This design was run with a modified .lib file in place of the original IHP SG13G2 PDK's. Gate delays, capacitances and power were changed (see the excerpt below), so these are not the results of the original IHP SG13G2. The PDK's .lef, .gds and wire RC files are unchanged.

### config.mk
export PLATFORM = ihp-sg13g2
export DESIGN_NAME = bram_arbiter_flat
export DESIGN_NICKNAME = d
export VERILOG_FILES = /design/src/rtl/bram_arbiter_if.sv /design/src/rtl/bram_arbiter.sv /design/src/flat_wrapper.sv
export SDC_FILE = /design/constraint.sdc
export NUM_CORES = 1
export LEC_CHECK = 0
export BUFFER_PORTS_ARGS = -buffer_cell sg13g2_buf_4
export CAP_MARGIN = 20
export CORE_MARGIN = 20
export CORE_UTILIZATION = 49
export CTS_CLUSTER_DIAMETER = 40
export CTS_CLUSTER_SIZE = 6
export DETAILED_ROUTE_END_ITERATION = 7
export LIB_FILES = /design/modified/sg13g2_stdcell_typ_1p20V_25C.lib
export PLACE_DENSITY = 0.87
export SKIP_LAST_GASP = 1
export SYNTH_ARGS = -nofsm -noshare
export SYNTH_HDL_FRONTEND = slang
export SYNTH_SLANG_ARGS = --single-unit
### constraint.sdc
create_clock -name I_CLK -period 0.8 [get_ports I_CLK]
set_input_delay 0.16 -clock I_CLK [delete_from_list [all_inputs] [get_ports I_CLK]]
set_output_delay 0.16 -clock I_CLK [all_outputs]
set_load 0.02 [all_outputs]
### src/rtl/bram_arbiter_if.sv
// Signal bundle between the two requesters, the arbiter and one BRAM port.
// The slave modport is the arbiter's view; master is the environment's view.
interface bram_arbiter_if #(
    parameter int P_DATA_WIDTH    = 16,
    parameter int P_ADDRESS_WIDTH = 10
);
    logic                       I_REQ_0;
    logic                       I_REQ_1;
    logic                       I_WE_0;
    logic                       I_WE_1;
    logic [P_ADDRESS_WIDTH-1:0] I_ADDRESS_0;
    logic [P_ADDRESS_WIDTH-1:0] I_ADDRESS_1;
    logic [P_DATA_WIDTH-1:0]    I_DATA_0;
    logic [P_DATA_WIDTH-1:0]    I_DATA_1;
    logic                       O_GRANT_0;
    logic                       O_GRANT_1;
    logic                       O_RVALID_0;
    logic                       O_RVALID_1;
    logic [P_DATA_WIDTH-1:0]    O_RDATA;
    logic                       O_BUSY;
    logic [P_ADDRESS_WIDTH-1:0] O_BRAM_ADDRESS;
    logic [P_DATA_WIDTH-1:0]    O_BRAM_DATA;
    logic                       O_BRAM_WRITE_ENABLE;
    logic [P_DATA_WIDTH-1:0]    I_BRAM_DATA;

    modport slave (
        input  I_REQ_0, I_REQ_1, I_WE_0, I_WE_1,
        input  I_ADDRESS_0, I_ADDRESS_1, I_DATA_0, I_DATA_1,
        input  I_BRAM_DATA,
        output O_GRANT_0, O_GRANT_1, O_RVALID_0, O_RVALID_1,
        output O_RDATA, O_BUSY,
        output O_BRAM_ADDRESS, O_BRAM_DATA, O_BRAM_WRITE_ENABLE
    );

    modport master (
        output I_REQ_0, I_REQ_1, I_WE_0, I_WE_1,
        output I_ADDRESS_0, I_ADDRESS_1, I_DATA_0, I_DATA_1,
        output I_BRAM_DATA,
        input  O_GRANT_0, O_GRANT_1, O_RVALID_0, O_RVALID_1,
        input  O_RDATA, O_BUSY,
        input  O_BRAM_ADDRESS, O_BRAM_DATA, O_BRAM_WRITE_ENABLE
    );
endinterface

### src/rtl/bram_arbiter.sv
// Round-robin arbiter sharing one synchronous-read BRAM port between two requesters.
// All outputs come from registers; O_BUSY is decoded from the registered state.
module bram_arbiter #(
    parameter int P_DATA_WIDTH    = 16,
    parameter int P_ADDRESS_WIDTH = 10
) (
    input logic           I_CLK,
    input logic           I_NRESET,
    bram_arbiter_if.slave bus
);
    localparam logic [1:0] IDLE      = 2'd0;
    localparam logic [1:0] ACCESS    = 2'd1;
    localparam logic [1:0] READ_DATA = 2'd2;

    logic [1:0]                 state;
    logic                       last_grant;
    logic                       owner;
    logic                       owner_we;
    logic                       grant_0;
    logic                       grant_1;
    logic                       rvalid_0;
    logic                       rvalid_1;
    logic                       bram_we;
    logic [P_ADDRESS_WIDTH-1:0] bram_address;
    logic [P_DATA_WIDTH-1:0]    bram_data;
    logic [P_DATA_WIDTH-1:0]    rdata;

    logic                       any_req;
    logic                       pick_1;
    logic                       pick_we;
    logic [P_ADDRESS_WIDTH-1:0] pick_address;
    logic [P_DATA_WIDTH-1:0]    pick_data;

    always_comb begin
        any_req      = bus.I_REQ_0 | bus.I_REQ_1;
        // Requester 1 wins alone, or on a tie when requester 0 was granted last.
        pick_1       = bus.I_REQ_1 & (~bus.I_REQ_0 | ~last_grant);
        pick_we      = pick_1 ? bus.I_WE_1      : bus.I_WE_0;
        pick_address = pick_1 ? bus.I_ADDRESS_1 : bus.I_ADDRESS_0;
        pick_data    = pick_1 ? bus.I_DATA_1    : bus.I_DATA_0;
    end

    always_ff @(posedge I_CLK or negedge I_NRESET) begin
        if (!I_NRESET) begin
            state        <= IDLE;
            last_grant   <= 1'b1;
            owner        <= 1'b0;
            owner_we     <= 1'b0;
            grant_0      <= 1'b0;
            grant_1      <= 1'b0;
            rvalid_0     <= 1'b0;
            rvalid_1     <= 1'b0;
            bram_we      <= 1'b0;
            bram_address <= '0;
            bram_data    <= '0;
            rdata        <= '0;
        end else begin
            grant_0  <= 1'b0;
            grant_1  <= 1'b0;
            rvalid_0 <= 1'b0;
            rvalid_1 <= 1'b0;
            case (state)
                IDLE: begin
                    if (any_req) begin
                        owner        <= pick_1;
                        last_grant   <= pick_1;
                        owner_we     <= pick_we;
                        bram_we      <= pick_we;
                        bram_address <= pick_address;
                        bram_data    <= pick_data;
                        grant_0      <= ~pick_1;
                        grant_1      <= pick_1;
                        state        <= ACCESS;
                    end
                end
                ACCESS: begin
                    bram_we <= 1'b0;
                    state   <= owner_we ? IDLE : READ_DATA;
                end
                READ_DATA: begin
                    // BRAM output is valid now; capture it so O_RDATA holds afterwards.
                    rdata    <= bus.I_BRAM_DATA;
                    rvalid_0 <= ~owner;
                    rvalid_1 <= owner;
                    state    <= IDLE;
                end
                default: begin
                    bram_we <= 1'b0;
                    state   <= IDLE;
                end
            endcase
        end
    end

    assign bus.O_GRANT_0           = grant_0;
    assign bus.O_GRANT_1           = grant_1;
    assign bus.O_RVALID_0          = rvalid_0;
    assign bus.O_RVALID_1          = rvalid_1;
    assign bus.O_RDATA             = rdata;
    assign bus.O_BUSY              = (state != IDLE);
    assign bus.O_BRAM_ADDRESS      = bram_address;
    assign bus.O_BRAM_DATA         = bram_data;
    assign bus.O_BRAM_WRITE_ENABLE = bram_we;
endmodule

### src/flat_wrapper.sv
// flat-port wrapper written by rule: the top's interface ports become plain ports
module bram_arbiter_flat 
#(
    parameter int P_DATA_WIDTH    = 16,
    parameter int P_ADDRESS_WIDTH = 10
)
  (I_CLK, I_NRESET, bus_I_REQ_0, bus_I_REQ_1, bus_I_WE_0, bus_I_WE_1, bus_I_ADDRESS_0, bus_I_ADDRESS_1, bus_I_DATA_0, bus_I_DATA_1, bus_I_BRAM_DATA, bus_O_GRANT_0, bus_O_GRANT_1, bus_O_RVALID_0, bus_O_RVALID_1, bus_O_RDATA, bus_O_BUSY, bus_O_BRAM_ADDRESS, bus_O_BRAM_DATA, bus_O_BRAM_WRITE_ENABLE);
  bram_arbiter_if #(.P_DATA_WIDTH(P_DATA_WIDTH), .P_ADDRESS_WIDTH(P_ADDRESS_WIDTH)) bus_i ();
  input logic I_CLK;
  input logic I_NRESET;
  input wire logic [$bits(bus_i.I_REQ_0)-1:0] bus_I_REQ_0;
  input wire logic [$bits(bus_i.I_REQ_1)-1:0] bus_I_REQ_1;
  input wire logic [$bits(bus_i.I_WE_0)-1:0] bus_I_WE_0;
  input wire logic [$bits(bus_i.I_WE_1)-1:0] bus_I_WE_1;
  input wire logic [$bits(bus_i.I_ADDRESS_0)-1:0] bus_I_ADDRESS_0;
  input wire logic [$bits(bus_i.I_ADDRESS_1)-1:0] bus_I_ADDRESS_1;
  input wire logic [$bits(bus_i.I_DATA_0)-1:0] bus_I_DATA_0;
  input wire logic [$bits(bus_i.I_DATA_1)-1:0] bus_I_DATA_1;
  input wire logic [$bits(bus_i.I_BRAM_DATA)-1:0] bus_I_BRAM_DATA;
  output wire logic [$bits(bus_i.O_GRANT_0)-1:0] bus_O_GRANT_0;
  output wire logic [$bits(bus_i.O_GRANT_1)-1:0] bus_O_GRANT_1;
  output wire logic [$bits(bus_i.O_RVALID_0)-1:0] bus_O_RVALID_0;
  output wire logic [$bits(bus_i.O_RVALID_1)-1:0] bus_O_RVALID_1;
  output wire logic [$bits(bus_i.O_RDATA)-1:0] bus_O_RDATA;
  output wire logic [$bits(bus_i.O_BUSY)-1:0] bus_O_BUSY;
  output wire logic [$bits(bus_i.O_BRAM_ADDRESS)-1:0] bus_O_BRAM_ADDRESS;
  output wire logic [$bits(bus_i.O_BRAM_DATA)-1:0] bus_O_BRAM_DATA;
  output wire logic [$bits(bus_i.O_BRAM_WRITE_ENABLE)-1:0] bus_O_BRAM_WRITE_ENABLE;
  assign bus_i.I_REQ_0 = bus_I_REQ_0;
  assign bus_i.I_REQ_1 = bus_I_REQ_1;
  assign bus_i.I_WE_0 = bus_I_WE_0;
  assign bus_i.I_WE_1 = bus_I_WE_1;
  assign bus_i.I_ADDRESS_0 = bus_I_ADDRESS_0;
  assign bus_i.I_ADDRESS_1 = bus_I_ADDRESS_1;
  assign bus_i.I_DATA_0 = bus_I_DATA_0;
  assign bus_i.I_DATA_1 = bus_I_DATA_1;
  assign bus_i.I_BRAM_DATA = bus_I_BRAM_DATA;
  assign bus_O_GRANT_0 = bus_i.O_GRANT_0;
  assign bus_O_GRANT_1 = bus_i.O_GRANT_1;
  assign bus_O_RVALID_0 = bus_i.O_RVALID_0;
  assign bus_O_RVALID_1 = bus_i.O_RVALID_1;
  assign bus_O_RDATA = bus_i.O_RDATA;
  assign bus_O_BUSY = bus_i.O_BUSY;
  assign bus_O_BRAM_ADDRESS = bus_i.O_BRAM_ADDRESS;
  assign bus_O_BRAM_DATA = bus_i.O_BRAM_DATA;
  assign bus_O_BRAM_WRITE_ENABLE = bus_i.O_BRAM_WRITE_ENABLE;
  bram_arbiter #(.P_DATA_WIDTH(P_DATA_WIDTH), .P_ADDRESS_WIDTH(P_ADDRESS_WIDTH)) u_core (.I_CLK(I_CLK), .I_NRESET(I_NRESET), .bus(bus_i));
endmodule
### ihp-sg13g2_excerpts/config.mk
# From ihp-sg13g2/config.mk (excerpt)
# A value set with ?= is a default, which the design's own settings replace.
export DONT_USE_CELLS += \
sg13g2_lgcp_1 \
sg13g2_sighold \
sg13g2_slgcp_1 \
sg13g2_dfrbp_2
export MIN_ROUTING_LAYER    ?= Metal2
export MAX_ROUTING_LAYER    ?= Metal5
### ihp-sg13g2_excerpts/tech.lef
# From ihp-sg13g2/lef/sg13g2_tech.lef (excerpt)
LAYER Metal1
  TYPE ROUTING ;
  DIRECTION HORIZONTAL ;
  PITCH 0.42 ;
  WIDTH 0.16 ;
END Metal1
LAYER Metal2
  TYPE ROUTING ;
  DIRECTION VERTICAL ;
  PITCH 0.48 ;
  WIDTH 0.20 ;
END Metal2
LAYER Metal3
  TYPE ROUTING ;
  DIRECTION HORIZONTAL ;
  PITCH 0.42 ;
  WIDTH 0.20 ;
END Metal3
LAYER Metal4
  TYPE ROUTING ;
  DIRECTION VERTICAL ;
  PITCH 0.48 ;
  WIDTH 0.20 ;
END Metal4
LAYER Metal5
  TYPE ROUTING ;
  DIRECTION HORIZONTAL ;
  PITCH 0.42 ;
  WIDTH 0.20 ;
END Metal5
# From ihp-sg13g2/lef/sg13g2_stdcell.lef (excerpt)
SITE CoreSite
  CLASS CORE ;
  SIZE 0.48 BY 3.78 ;
END CoreSite
### ihp-sg13g2_excerpts/setRC.tcl
# From ihp-sg13g2/setRC.tcl (excerpt)
# Resistance in kohm and capacitance in pF, per um of wire. Final timing uses extracted values instead.
set_layer_rc -layer Metal2 -resistance 2.53519E-03 -capacitance 1.69121E-04
set_layer_rc -layer Metal3 -resistance 1.54329E-03 -capacitance 1.82832E-04
set_layer_rc -layer Metal4 -resistance 6.31424E-04 -capacitance 1.66454E-04
set_layer_rc -layer Metal5 -resistance 6.84051E-04 -capacitance 8.57431E-05
set_wire_rc -signal -resistance 2.07259E-03 -capacitance 1.73072E-04
set_wire_rc -clock -resistance 2.48603E-03 -capacitance 1.44812E-04
### ihp-sg13g2_excerpts/modified/cells.lib
/* modified .lib (not the original values) */
/* An excerpt, not the whole library; the values are the modified ones that the flow read. Cells:
   for some kinds of gate, the type with the most total area after synthesis of the first run. It
   also covers part of the worst setup path after synthesis of the first run. Some of that path's
   arcs have their delay table, with only the index points near the path's slews and loads. The
   other tables are samples, cut to their first index points. Other cells, attributes and tables are
   omitted. */
/* /design/modified/sg13g2_stdcell_typ_1p20V_25C.lib (modified) */
library (sg13g2_stdcell_typ_1p20V_25C) {
  delay_model : table_lookup;
  capacitive_load_unit (1,pf);
  leakage_power_unit : "1pW";
  time_unit : "1ns";
  voltage_unit : "1V";
  nom_voltage : 1.2;
  power_lut_template (POWER_7x7ds1) {
    variable_1 : input_transition_time;
    variable_2 : total_output_net_capacitance;
  }
  lu_table_template (TIMING_DELAY_7x7ds1) {
    variable_1 : input_net_transition;
    variable_2 : total_output_net_capacitance;
  }
  power_lut_template (passive_POWER_7x1ds1) {
    variable_1 : input_transition_time;
  }
  cell (sg13g2_a221oi_1) {
    area : 14.5152;
    cell_leakage_power : 290.455;
    pin (Y) {
      direction : "output";
      function : "!((A1*A2)+(B1*B2)+C1)";
      max_capacitance : 0.3;
      timing () {
        related_pin : "A1";
        timing_sense : negative_unate;
        timing_type : combinational;
        cell_rise (TIMING_DELAY_7x7ds1) {
          index_1 ("0.0186, 0.0966");
          index_2 ("0.001, 0.0234");
          values ( \
            "0.0790246, 0.227439", \
            "0.100001, 0.249972" \
          );
        }
      }
    }
    pin (A1) {
      direction : "input";
      capacitance : 0.00379718;
    }
    pin (A2) {
      direction : "input";
      capacitance : 0.00384316;
    }
    pin (B1) {
      direction : "input";
      capacitance : 0.0037434;
    }
    pin (B2) {
      direction : "input";
      capacitance : 0.00386636;
    }
    pin (C1) {
      direction : "input";
      capacitance : 0.00365555;
    }
  }
  cell (sg13g2_and2_1) {
    area : 9.072;
    cell_leakage_power : 218.8;
    pin (X) {
      direction : "output";
      function : "(A*B)";
      max_capacitance : 0.3;
      timing () {
        related_pin : "A";
        timing_sense : positive_unate;
        timing_type : combinational;
        cell_rise (TIMING_DELAY_7x7ds1) {
          index_1 ("0.0186, 0.0966");
          index_2 ("0.001, 0.0234, 0.039");
          values ( \
            "0.0623196, 0.126977, 0.168058", \
            "0.092578, 0.15815, 0.19916" \
          );
        }
      }
    }
    pin (A) {
      direction : "input";
      capacitance : 0.00246628;
    }
    pin (B) {
      direction : "input";
      capacitance : 0.00246004;
    }
  }
  cell (sg13g2_buf_4) {
    area : 14.5152;
    cell_leakage_power : 850.132;
    pin (X) {
      direction : "output";
      function : "A";
      max_capacitance : 1.2;
      timing () {
        related_pin : "A";
        timing_sense : positive_unate;
        timing_type : combinational;
        cell_rise (TIMING_DELAY_7x7ds1) {
          index_1 ("0.0186, 0.0966");
          index_2 ("0.001, 0.0936");
          values ( \
            "0.0481866, 0.099601", \
            "0.0765422, 0.128761" \
          );
        }
        cell_fall (TIMING_DELAY_7x7ds1) {
          index_1 ("0.0186, 0.0966");
          index_2 ("0.001, 0.0936");
          values ( \
            "0.0424623, 0.0861193", \
            "0.0678947, 0.112237" \
          );
        }
      }
    }
    pin (A) {
      direction : "input";
      capacitance : 0.00377619;
    }
  }
  cell (sg13g2_dfrbpq_1) {
    area : 48.9888;
    cell_leakage_power : 1000.61;
    pin (Q) {
      direction : "output";
      function : "IQ";
      max_capacitance : 0.3;
      timing () {
        related_pin : "CLK";
        timing_sense : non_unate;
        timing_type : rising_edge;
        cell_rise (TIMING_DELAY_7x7ds1) {
          index_1 ("0.0186, 0.0966, 0.174");
          index_2 ("0.001, 0.0234");
          values ( \
            "0.109418, 0.155089", \
            "0.135718, 0.181791", \
            "0.153686, 0.199675" \
          );
        }
      }
    }
    pin (CLK) {
      direction : "input";
      capacitance : 0.00326822;
      internal_power () {
        rise_power (passive_POWER_7x1ds1) {
          index_1 ("0.0186, 0.0966, 0.174");
          values ( \
            "0.0102735, 0.00991427, 0.00993882" \
          );
        }
      }
    }
    pin (D) {
      direction : "input";
      capacitance : 0.00167515;
    }
    pin (RESET_B) {
      direction : "input";
      capacitance : 0.00600226;
    }
    ff (IQ,IQN) {
      clear : "RESET_B'";
      clocked_on : "CLK";
      next_state : "D";
    }
  }
  cell (sg13g2_inv_1) {
    area : 5.4432;
    cell_leakage_power : 125.376;
    pin (Y) {
      direction : "output";
      function : "!(A)";
      max_capacitance : 0.3;
      timing () {
        related_pin : "A";
        timing_sense : negative_unate;
        timing_type : combinational;
        cell_rise (TIMING_DELAY_7x7ds1) {
          index_1 ("0.0186, 0.0966, 0.174");
          index_2 ("0.001, 0.0234");
          values ( \
            "0.0213873, 0.0882928", \
            "0.0414267, 0.132474", \
            "0.0514377, 0.167471" \
          );
        }
      }
    }
    pin (A) {
      direction : "input";
      capacitance : 0.00298215;
    }
  }
  cell (sg13g2_mux2_1) {
    area : 18.144;
    cell_leakage_power : 354.728;
    pin (X) {
      direction : "output";
      function : "(!S*A0)+(S*A1)";
      max_capacitance : 0.3;
      timing () {
        related_pin : "A0";
        timing_sense : positive_unate;
        timing_type : combinational;
        cell_rise (TIMING_DELAY_7x7ds1) {
          index_1 ("0.0186, 0.0966");
          index_2 ("0.001, 0.0234, 0.039");
          values ( \
            "0.0443246, 0.0839456, 0.10885", \
            "0.0642493, 0.104057, 0.129016" \
          );
        }
      }
      internal_power () {
        related_pin : "S";
        rise_power (POWER_7x7ds1) {
          index_1 ("0.0186, 0.0966, 0.174");
          index_2 ("0.001, 0.0234, 0.039");
          values ( \
            "0.0103475, 0.0107814, 0.0108128", \
            "0.0102434, 0.0106553, 0.0107218", \
            "0.0102078, 0.010539, 0.0106092" \
          );
        }
      }
    }
    pin (A0) {
      direction : "input";
      capacitance : 0.00247469;
    }
    pin (A1) {
      direction : "input";
      capacitance : 0.0025673;
    }
    pin (S) {
      direction : "input";
      capacitance : 0.00449478;
    }
  }
  cell (sg13g2_nand2b_1) {
    area : 9.072;
    pin (Y) {
      direction : "output";
      function : "!(!A_N*B)";
      max_capacitance : 0.3;
      timing () {
        related_pin : "B";
        timing_sense : negative_unate;
        timing_type : combinational;
        cell_rise (TIMING_DELAY_7x7ds1) {
          index_1 ("0.0186, 0.0966");
          index_2 ("0.001, 0.0234");
          values ( \
            "0.0146478, 0.0506728", \
            "0.02931, 0.0749437" \
          );
        }
      }
    }
    pin (A_N) {
      direction : "input";
      capacitance : 0.00242155;
    }
    pin (B) {
      direction : "input";
      capacitance : 0.0032674;
    }
  }
  cell (sg13g2_nand3_1) {
    area : 9.072;
    pin (Y) {
      direction : "output";
      function : "!(A*B*C)";
      max_capacitance : 0.3;
      timing () {
        related_pin : "C";
        timing_sense : negative_unate;
        timing_type : combinational;
        cell_rise (TIMING_DELAY_7x7ds1) {
          index_1 ("0.0186, 0.0966");
          index_2 ("0.001, 0.0234, 0.039");
          values ( \
            "0.0175765, 0.0537007, 0.078087", \
            "0.034582, 0.0781715, 0.103065" \
          );
        }
      }
    }
    pin (A) {
      direction : "input";
      capacitance : 0.00311015;
    }
    pin (B) {
      direction : "input";
      capacitance : 0.00325025;
    }
    pin (C) {
      direction : "input";
      capacitance : 0.0032175;
    }
  }
  cell (sg13g2_nand4_1) {
    area : 10.8864;
    cell_leakage_power : 218.857;
    pin (Y) {
      direction : "output";
      function : "!(A*B*C*D)";
      max_capacitance : 0.3;
      timing () {
        related_pin : "D";
        timing_sense : negative_unate;
        timing_type : combinational;
        cell_fall (TIMING_DELAY_7x7ds1) {
          index_1 ("0.0186, 0.0966, 0.174");
          index_2 ("0.001, 0.0234");
          values ( \
            "0.0464555, 0.146098", \
            "0.0609246, 0.162392", \
            "0.07084, 0.175524" \
          );
        }
      }
      internal_power () {
        related_pin : "D";
        rise_power (POWER_7x7ds1) {
          index_1 ("0.0186, 0.0966, 0.174");
          index_2 ("0.001, 0.0234, 0.039");
          values ( \
            "0.00324367, 0.00319157, 0.00318785", \
            "0.00296266, 0.00307595, 0.00300507", \
            "0.00299412, 0.00299859, 0.00303377" \
          );
        }
      }
    }
    pin (A) {
      direction : "input";
      capacitance : 0.00310071;
    }
    pin (B) {
      direction : "input";
      capacitance : 0.00325117;
    }
    pin (C) {
      direction : "input";
      capacitance : 0.0032714;
    }
    pin (D) {
      direction : "input";
      capacitance : 0.00323929;
    }
  }
  cell (sg13g2_nor2b_1) {
    area : 9.072;
    cell_leakage_power : 240.977;
    pin (Y) {
      direction : "output";
      function : "!(A+!B_N)";
      max_capacitance : 0.3;
      timing () {
        related_pin : "A";
        timing_sense : negative_unate;
        timing_type : combinational;
        cell_rise (TIMING_DELAY_7x7ds1) {
          index_1 ("0.0186, 0.0966");
          index_2 ("0.001, 0.0234, 0.039");
          values ( \
            "0.0229593, 0.109257, 0.167866", \
            "0.0378652, 0.132184, 0.190868" \
          );
        }
      }
    }
    pin (A) {
      direction : "input";
      capacitance : 0.0026896;
    }
    pin (B_N) {
      direction : "input";
      capacitance : 0.00208466;
    }
  }
  cell (sg13g2_o21ai_1) {
    area : 9.072;
    cell_leakage_power : 267.21;
    pin (Y) {
      direction : "output";
      function : "!((A1+A2)*B1)";
      max_capacitance : 0.3;
      timing () {
        related_pin : "A1";
        timing_sense : negative_unate;
        timing_type : combinational;
        cell_rise (TIMING_DELAY_7x7ds1) {
          index_1 ("0.0186, 0.0966, 0.174");
          index_2 ("0.001, 0.0234, 0.039");
          values ( \
            "0.0407733, 0.136412, 0.2019", \
            "0.0581625, 0.15618, 0.22184", \
            "0.0694692, 0.173097, 0.238997" \
          );
        }
      }
    }
    pin (A1) {
      direction : "input";
      capacitance : 0.00313554;
    }
    pin (A2) {
      direction : "input";
      capacitance : 0.00310676;
    }
    pin (B1) {
      direction : "input";
      capacitance : 0.00298496;
    }
  }
}
The following results are with the modified .lib, not the original.
**Word-level counts from Yosys, hierarchy flattened**

Cells that the tools add are included.

- Register bits: 52

- Eq/ne operators: 3
- Muxes and demuxes: 14
- Bitwise gates (word level): 8
- Reduce and logical (&&, ||, !) cells: 4

Operators by type and width:

| kind | number |
|---|---|
| $mux 16 | 1 |
| $mux 10 | 1 |
| $mux 1 | 8 |
| $not 1->1 | 5 |
| $mux 2 | 2 |
| $pmux 2 s2 | 1 |
| $reduce_and 2->1 | 2 |
| $eq 2x1->1 const B | 1 |
| $eq 2x2->1 const B | 1 |
| $logic_not 2->1 | 1 |
| $ne 2x1->1 const B | 1 |
| $or 1x1->1 | 2 |
| $pmux 1 s2 | 1 |
| $reduce_bool 2->1 | 1 |
| $and 1x1->1 | 1 |

**Longest topological paths before layout**

Gate-level depths: netlist of the first run.

- Depth after elaboration: 6
- Depth in mapped cells: 7
- Depth with buffers taken out: 4

**Worst setup path before layout of the first run**

Ideal clock, no wire load.

- Path kind: in2reg
- Start: input port bus_I_REQ_0
- End: register u_core.bram_address[3] (netlist: u_core.bus.O_BRAM_ADDRESS[3])
- Setup time: 0.080 ns
- Data arrival time: 0.452 ns
- Data required time: 0.720 ns
- Path slack: 0.267 ns
- Stages: 6
- Cells stage by stage: buf_4 -> nand2b_1 -> buf_4 -> buf_4 -> nand4_1 -> nand3_1

- Word-level cells in the longest chain between the ends: 4
- Elaborated cells between the ends (all ways): 6

Ends and longest elaborated chain:

| item | RTL line | RTL |
|---|---|---|
| start, declared | flat_wrapper.sv:11 | `input wire logic [$bits(bus_i.I_REQ_0)-1:0] bus_I_REQ_0;` |
| $not 1->1 | bram_arbiter.sv:37 | `pick_1 = bus.I_REQ_1 & (~bus.I_REQ_0 \| ~last_grant);` |
| $or 1x1->1 | bram_arbiter.sv:37 |  |
| $and 1x1->1 | bram_arbiter.sv:37 |  |
| $mux 10 | bram_arbiter.sv:39 | `pick_address = pick_1 ? bus.I_ADDRESS_1 : bus.I_ADDRESS_0;` |
| end signal, assigned | bram_arbiter.sv:69 | `bram_address <= pick_address;` |
| end, declared | bram_arbiter.sv:24 | `logic [P_ADDRESS_WIDTH-1:0] bram_address;` |

Several ways; a longest one is shown, not always the timed one.
A chain may end at the register's enable or synchronous reset.

**Worst setup path in the final report of the first run**

- Start: register u_core.state[1]
- End: output port bus_O_BUSY

- Word-level cells in the longest chain between the ends: 1

Ends and longest elaborated chain:

| item | RTL line | RTL |
|---|---|---|
| start, declared | bram_arbiter.sv:15 | `logic [1:0] state;` |
| start signal, assigned | bram_arbiter.sv:78 | `state <= owner_we ? IDLE : READ_DATA;` |
| $reduce_bool 2->1 | bram_arbiter.sv:100 | `assign bus.O_BUSY = (state != IDLE);` |
| end, declared | flat_wrapper.sv:25 | `output wire logic [$bits(bus_i.O_BUSY)-1:0] bus_O_BUSY;` |

Every way passes these cells.

**Use of the excerpt's cells after synthesis of the first run**

Instances and area:

| library cell | number | total area (sq um) |
|---|---|---|
| dfrbpq_1 | 52 | 2,547.4 |
| nand4_1 | 40 | 435.5 |
| mux2_1 | 16 | 290.3 |
| o21ai_1 | 28 | 254.0 |
| nand3_1 | 21 | 190.5 |
| a221oi_1 | 7 | 101.6 |
| buf_4 | 6 | 87.1 |
| and2_1 | 8 | 72.6 |
| inv_1 | 9 | 49.0 |
| nor2b_1 | 3 | 27.2 |
| nand2b_1 | 2 | 18.1 |
| other types (15) | 38 | 455.1 |
| all cells | 230 | 4,528.5 |

**Worst setup path after synthesis of the first run, arc by arc**

Ideal clock, no wire load.

- Path kind: in2reg
- Arrival at the input port: 0.1600 ns

Arcs:

| library cell | arc | edge in and out | input transition (ns) | output load (pF) | arc delay (ns) | output arrival (ns) |
|---|---|---|---|---|---|---|
| buf_4 | A -> X | fall -> fall | 0.0000 | 0.0238 | 0.0471 | 0.2071 |
| nand2b_1 | B -> Y | fall -> rise | 0.0220 | 0.0039 | 0.0201 | 0.2272 |
| buf_4 | A -> X | rise -> rise | 0.0174 | 0.0390 | 0.0688 | 0.2960 |
| buf_4 | A -> X | rise -> rise | 0.0375 | 0.0337 | 0.0733 | 0.3692 |
| nand4_1 | D -> Y | rise -> fall | 0.0345 | 0.0031 | 0.0587 | 0.4280 |
| nand3_1 | C -> Y | fall -> rise | 0.0450 | 0.0017 | 0.0245 | 0.4524 |

- Data arrival time: 0.4524 ns
- Data required time: 0.7195 ns
- Path slack: 0.2671 ns

The following results are with the modified .lib, not the original.
==> results of run 1 <==
flip-flops by register name, summed over array words and instances, names as in the netlist:
signal / count
u_core.state: 2
u_core.bus.O_BRAM_ADDRESS: 10
u_core.owner_we: 1
u_core.bus.O_GRANT_1: 1
u_core.bus.O_BRAM_DATA: 16
u_core.owner: 1
u_core.bus.O_RVALID_1: 1
u_core.bus.O_RVALID_0: 1
u_core.bus.O_GRANT_0: 1
u_core.bus.O_BRAM_WRITE_ENABLE: 1
u_core.bus.O_RDATA: 16
u_core.last_grant: 1
metal layers:
layer,track usage (%),vias to the layer above,part of all wire (%)
Metal1,-,1204,-
Metal2,26.1,1099,59
Metal3,11.4,79,36
Metal4,0.336,3,4.6
Metal5,0,-,0.42
report_power, final:
group          internal (mW)  switching (mW)  total, mW
clock network          0.538           0.602       1.14
registers               4.90           0.468       5.36
logic                   2.24            2.37       4.62
total                   7.68            3.44       11.1
per-stage QoR:
stage / hold WS, ns / utilization, %
floorplan: 0.156 / -
global placement: 0.168 / 73.1
detailed placement: 0.172 / 73.1
CTS: 0.111 / 75.2
global route: 0.102 / 75.2
finish: 0.121 / 75.2
worst max-delay path, delay by kind of cell (launching register included):
family | cells | cell delay, ns
AND/OR/NAND/NOR | 1 | 0.10
buffers and inverters | 3 | 0.17
flip-flops | 1 | 0.15
layout by cell type (no fill, tap or decap), types with 3 or more instances in the layout:
master           Yosys  final
sg13g2_a221oi_1      7      7
sg13g2_nand3_1      21     21
sg13g2_buf_4         6    136
sg13g2_inv_1         9      9
sg13g2_nand4_1      40     40
sg13g2_and2_1        8      8
sg13g2_o21ai_1      28     28
sg13g2_dfrbpq_1     52     52
sg13g2_buf_2         7      3
sg13g2_buf_1         8     40
sg13g2_mux2_1       16     16
sg13g2_nor2b_1       3      3
sg13g2_a22oi_1       7      7
cell families after synthesis:
group	Yosys count	share of synthesized area [%]
and+or+nand+nor	81	18.2
DFF	52	56.3
AOI/OAI and AO/OA	44	10.1
buffers and inverters	37	9.06
muxes	16	6.41
path summary, 6_finish.rpt:
kind,start,endpoint,slack (ns),cells past startpoint
setup / recovery,u_core.state[1]$_DFFE_PN0P_,bus_O_BUSY,0.07,4
hold / removal,bus_I_ADDRESS_0[3],u_core.bus.O_BRAM_ADDRESS[3]$_DFFE_PN0P_,0.12,3
hold reg to reg,u_core.owner$_DFFE_PN0P_,u_core.bus.O_RVALID_0$_DFF_PN0_,0.18,1
max in group asynchronous,I_NRESET,u_core.bus.O_BRAM_DATA[13]$_DFFE_PN0P_,0.42,3
setup reg to reg,u_core.state[1]$_DFFE_PN0P_,u_core.bus.O_BRAM_ADDRESS[7]$_DFFE_PN0P_,0.11,5
min in group asynchronous,I_NRESET,u_core.bus.O_BRAM_ADDRESS[7]$_DFFE_PN0P_,0.15,1
final cells by class:
cell class	instances	area [um2]	share of cell area [%]
Sequential cell	52	2550	39.1
Timing Repair Buffer	167	2130	32.6
Multi-Input combinational cell	141	1570	24.1
Clock buffer	13	189	2.89
Inverter	12	85.3	1.31
==> flow_summary.ini, run 1 <==
[yosys]
synth-main-ff-cell = sg13g2_dfrbpq_1
syn-instance-count = 230
ys_types = 26
synth.ff_latch_count = 52
sequential_cell_area_fraction_in_the_yosys_report_pct = 56.3
yosysMostFrequentCell = sg13g2_dfrbpq_1
syn_area_per_cell_um2 = 19.7
synth_top_cell_area_share_pct = 56.3
synth_fp_nets = 304
netlist_top_cells_area = sg13g2_dfrbpq_1 56%, sg13g2_nand4_1 9.6%, sg13g2_mux2_1 6.4%
post_synth_instance_area_um2 = 4530
netlist_top_cells_count = 52 x sg13g2_dfrbpq_1, 40 x sg13g2_nand4_1, 28 x sg13g2_o21ai_1, 21 x sg13g2_nand3_1, 16 x sg13g2_mux2_1
synth_warnings = 1
synthDominantAreaCellType = sg13g2_dfrbpq_1

[drt]
drc = 0
firstDrtPassIters = 4
drt-metal2-wl_um = 7010
drt-wirelength-per-cell_um = 31.0
wirelength_um = 11900
length_of_routed_metal4_wiring_um = 552
drt.antenna.violating_nets = 0
detail_route.vias_per_cell = 6.19
initialDrtViolationCount = 168
dr_total_vias = 2385
metal3_wirelength_um = 4310

[clock_network]
cts.sinks = 52
clock_tree.htree_level_count = 3
cts-hold-fix-buffers = 0
cts_root_buf = sg13g2_buf_4
cts.path.max_buffers = 2
clk-insertion-delay-late_ns = 0.15
postCtsSetupRepairBufs = 0
cts-resized-gates = 0
tritoncts = built
worst_setup_hold_path_clk_slew_ns = 0.04
numCtsBuffers = 9

[floorplan]
fp.dieArea_um2 = 18500
die_h_um = 136
num_rows = 24
io-pin-count = 122
core_region_area_um2 = 8670
die_width_um = 136
floorplan.initialDensity_pct = 52.3
tap_cells = 0

[sta]
maxSlewViolCount = 0
maxClockFrequency_ghz = 1.37
timing.final.ws_setup_ns = 0.0702
final-hold-violation-count = 0
relSlewSlack_pct = 90.2
minimum_clock_period_ns = 0.730
grt_setup_unrepaired = no
worst_pin_slew_ns = 0.245
fin_skew_ns = 0.00273
fanout_violations = 0
sum_neg_setup_slack_ns = 0
timing.final.crit_share_pct = 91.2
setup_viol = 0

[place]
dp_slack_ns = 0.129
gp_routability_congestion = 0.505
placed_cell_area_um2 = 6330
placed_cells = 372
hpwl_um = 9900
buffer_ports.inserted = 121

[setup_path]
worstPathMaxFanout = 8
cp_startpoint_kind = flip-flop
worstPathCellList = nor2_2 -> inv_8 -> buf_1 -> buf_4
worstPathRequired_ns = 0.64
crit_slowest_cell = sg13g2_dfrbpq_1
max_stage_delay_ns = 0.15
critPathKind = reg -> out
worst_setup_path_end_kind = output port
worst-endpoint-arrival_ns = 0.57

[layout]
finish.net_count = 457
antenna_cells_inserted = 0
fill_cells = 364
drive_above_1_share_pct = 38.2
areaGrowthSynthToFinish_pct = 44.0
final-instance-count-excl-fill = 385
layout.cell_area.non_filler_um2 = 6520

[job]
drv_cap = 0

[global_routing]
antenna_found_initial = 0
number_of_global_route_vias_before_repair = 2419
grt-ovfl-total = 0
pin_count_of_the_biggest_net_entering_global_routing = 9
grt_first_pass_wirelength_um = 17800
total_global_routing_track_utilization_pct = 8.99

[power]
irDropWorstVdd_uv = 14100
power.total_mw = 11.1
powerDensity_nw_per_um2 = 1710
total_leakage_power_nw = 346

[hold_path]
hold_path.class = in -> reg

[outcome]
status = finished clean
No activity file was read; power rests on OpenSTA's default activity.
==> run 2: changes to the inputs <==
- CORE_MARGIN: 20 -> 17
The following results are with the modified .lib, not the original.
==> run 2 against run 1 <==
Net effect:
- routed wire length decreased by 1.6%
- register-to-register slack got worse by 0.02 ns
- sequential power hardly changed
- final cell count decreased by 1.0%
- non-clock buffer count is 4 lower
- critical endpoint is now u_core.bus.O_BRAM_ADDRESS[7]$_DFFE_PN0P_
==> flow_summary.ini, run 2 (synthesis gave the netlist of run 1 again) <==
[setup_path]
max_stage_delay_ns = 0.14
worst-r2r-cell-count = 5
critical_path_cell_count = 5
reg2reg_slack_ns = 0.09
critical_path_buffers_and_inverters = 2
cp_startpoint_kind = flip-flop
worstPathRequired_ns = 0.87
worst-endpoint-arrival_ns = 0.78
worst_setup_path_end_kind = flip-flop
crit_end = u_core.bus.O_BRAM_ADDRESS[7]$_DFFE_PN0P_
critPathKind = reg -> reg
timing.critical_path.from = u_core.state[0]$_DFFE_PN0P_
crit_slowest_cell = sg13g2_dfrbpq_1
worstPathMaxFanout = 8
worstPathCellList = nor2_2 -> buf_1 -> buf_1 -> nand4_1 -> nand3_1
critical_path.most_common_cell = sg13g2_buf_1
cp_top_family = buffers and inverters
worstReg2RegEnd = u_core.bus.O_BRAM_ADDRESS[7]$_DFFE_PN0P_
rr_startpoint = u_core.state[0]$_DFFE_PN0P_

[place]
gp_routability_congestion = 0.501
hpwl_um = 9750
placed_cells = 368
dp_slack_ns = 0.116
buffer_ports.inserted = 121

[drt]
dr_total_vias = 2400
initialDrtViolationCount = 197
detail_route.vias_per_cell = 6.30
wirelength_um = 11700
drc = 0
drt.antenna.violating_nets = 0
drt-wirelength-per-cell_um = 30.8
firstDrtPassIters = 4

[sta]
minimum_clock_period_ns = 0.707
grt_setup_unrepaired = no
setup_viol = 0
timing.final.ws_setup_ns = 0.0932
relSlewSlack_pct = 93.1
maxClockFrequency_ghz = 1.41
maxSlewViolCount = 0
fin_skew_ns = 0.00387
worst_pin_slew_ns = 0.173
sum_neg_setup_slack_ns = 0
fanout_violations = 0
final-hold-violation-count = 0
timing.final.crit_share_pct = 88.4

[clock_network]
clock_tree.htree_level_count = 3
numCtsBuffers = 9
cts.sinks = 52
postCtsSetupRepairBufs = 0
clk-insertion-delay-late_ns = 0.16
cts.path.max_buffers = 2
tritoncts = built
worst_setup_hold_path_clk_slew_ns = 0.04
cts-hold-fix-buffers = 0
cts_root_buf = sg13g2_buf_4
cts-resized-gates = 0

[layout]
layout.cells.most_common_list = 136 x sg13g2_buf_4, 52 x sg13g2_dfrbpq_1, 40 x sg13g2_nand4_1, 36 x sg13g2_buf_1, 28 x sg13g2_o21ai_1
areaGrowthSynthToFinish_pct = 43.3
drive_above_1_share_pct = 38.6
final-instance-count-excl-fill = 381
antenna_cells_inserted = 0
finish.net_count = 453
final_common_cell = sg13g2_buf_4

[power]
power.switching_fraction_pct = 31.1
power.clock.fraction_pct = 10.3
seq_power_share_pct = 48.2
irDropWorstVdd_uv = 19900
power_frac_comb_pct = 41.6
total_switching_power_mw = 3.46
internal_power_mw = 7.67
powerDensity_nw_per_um2 = 1710
total_leakage_power_nw = 349

[global_routing]
number_of_global_route_vias_before_repair = 2371
grt_first_pass_wirelength_um = 17700
total_global_routing_track_utilization_pct = 9.51
groute.layer.metal4.usage_pct = 0
grt-ovfl-total = 0
antenna_found_initial = 0
pin_count_of_the_biggest_net_entering_global_routing = 9
gr-usage-metal2_pct = 28.2
gr-max-usage-layer = Metal2
groute.layer.metal3.usage_pct = 12.0

[floorplan]
num_rows = 24
tap_cells = 0
die_h_um = 130
floorplan.initialDensity_pct = 52.3
core_region_area_um2 = 8670
die_width_um = 130
io-pin-count = 122
fp.dieArea_um2 = 16900

[hold_path]
hold_path.class = in -> reg

[outcome]
status = finished clean

[job]
drv_cap = 0
-- run 2: how the worst min path moves through the flow --
stage,startpoint,end,cells after the start
after global placement,u_core.owner_we$_DFFE_PN0P_,u_core.state[1]$_DFFE_PN0P_,1
after global routing,bus_I_DATA_0[2],u_core.bus.O_BRAM_DATA[2]$_DFFE_PN0P_,3
after detailed placement,u_core.owner_we$_DFFE_PN0P_,u_core.state[1]$_DFFE_PN0P_,1
final,bus_I_DATA_0[0],u_core.bus.O_BRAM_DATA[0]$_DFFE_PN0P_,3
after CTS,bus_I_DATA_0[2],u_core.bus.O_BRAM_DATA[2]$_DFFE_PN0P_,3
after floorplan,u_core.owner_we$_DFFE_PN0P_,u_core.state[1]$_DFFE_PN0P_,1
-- run 2: worst register-to-register path: cells and delay by family, from the launching register on --
kind	cells	stage delay, ns
flops	1	0.14
simple gates	3	0.24
buf+inv	2	0.26
-- run 2: cell type report --
class / instances / area (um2)
clock buffer: 13 / 189
fill: 359 / 2180
inverter: 12 / 85.3
multi-input combinational: 141 / 1570
sequential: 52 / 2550
timing repair buffer: 163 / 2100
-- run 2: metal layers --
metal | vias to the layer above | wire (um) | part of all wire (%)
Metal5 | - | 0 | 0
Metal2 | 1116 | 7130 | 61
Metal1 | 1196 | - | -
Metal4 | 0 | 324 | 2.8
Metal3 | 88 | 4290 | 37
-- run 2: power groups by stage --
stage / registers [mW] / logic, mW / clock network, mW
floorplan: 5.88 / 2.27 / 0
global placement: 5.36 / 4.48 / 0
detailed placement: 5.39 / 4.63 / 0
CTS: 5.37 / 4.66 / 1.16
global route: 5.47 / 4.98 / 1.26
finish: 5.36 / 4.63 / 1.14
-- run 2: metrics by stage --
step	area [um2]	hold slack, ns	utilization (%)	power [mW]
after floorplan	4530	0.156	-	8.15
after CTS	6490	0.110	74.9	11.2
after global routing	6490	0.0997	74.9	11.7
after detailed placement	6300	0.166	72.7	10.0
after global placement	6300	0.169	72.7	9.84
final	6490	0.113	74.9	11.1
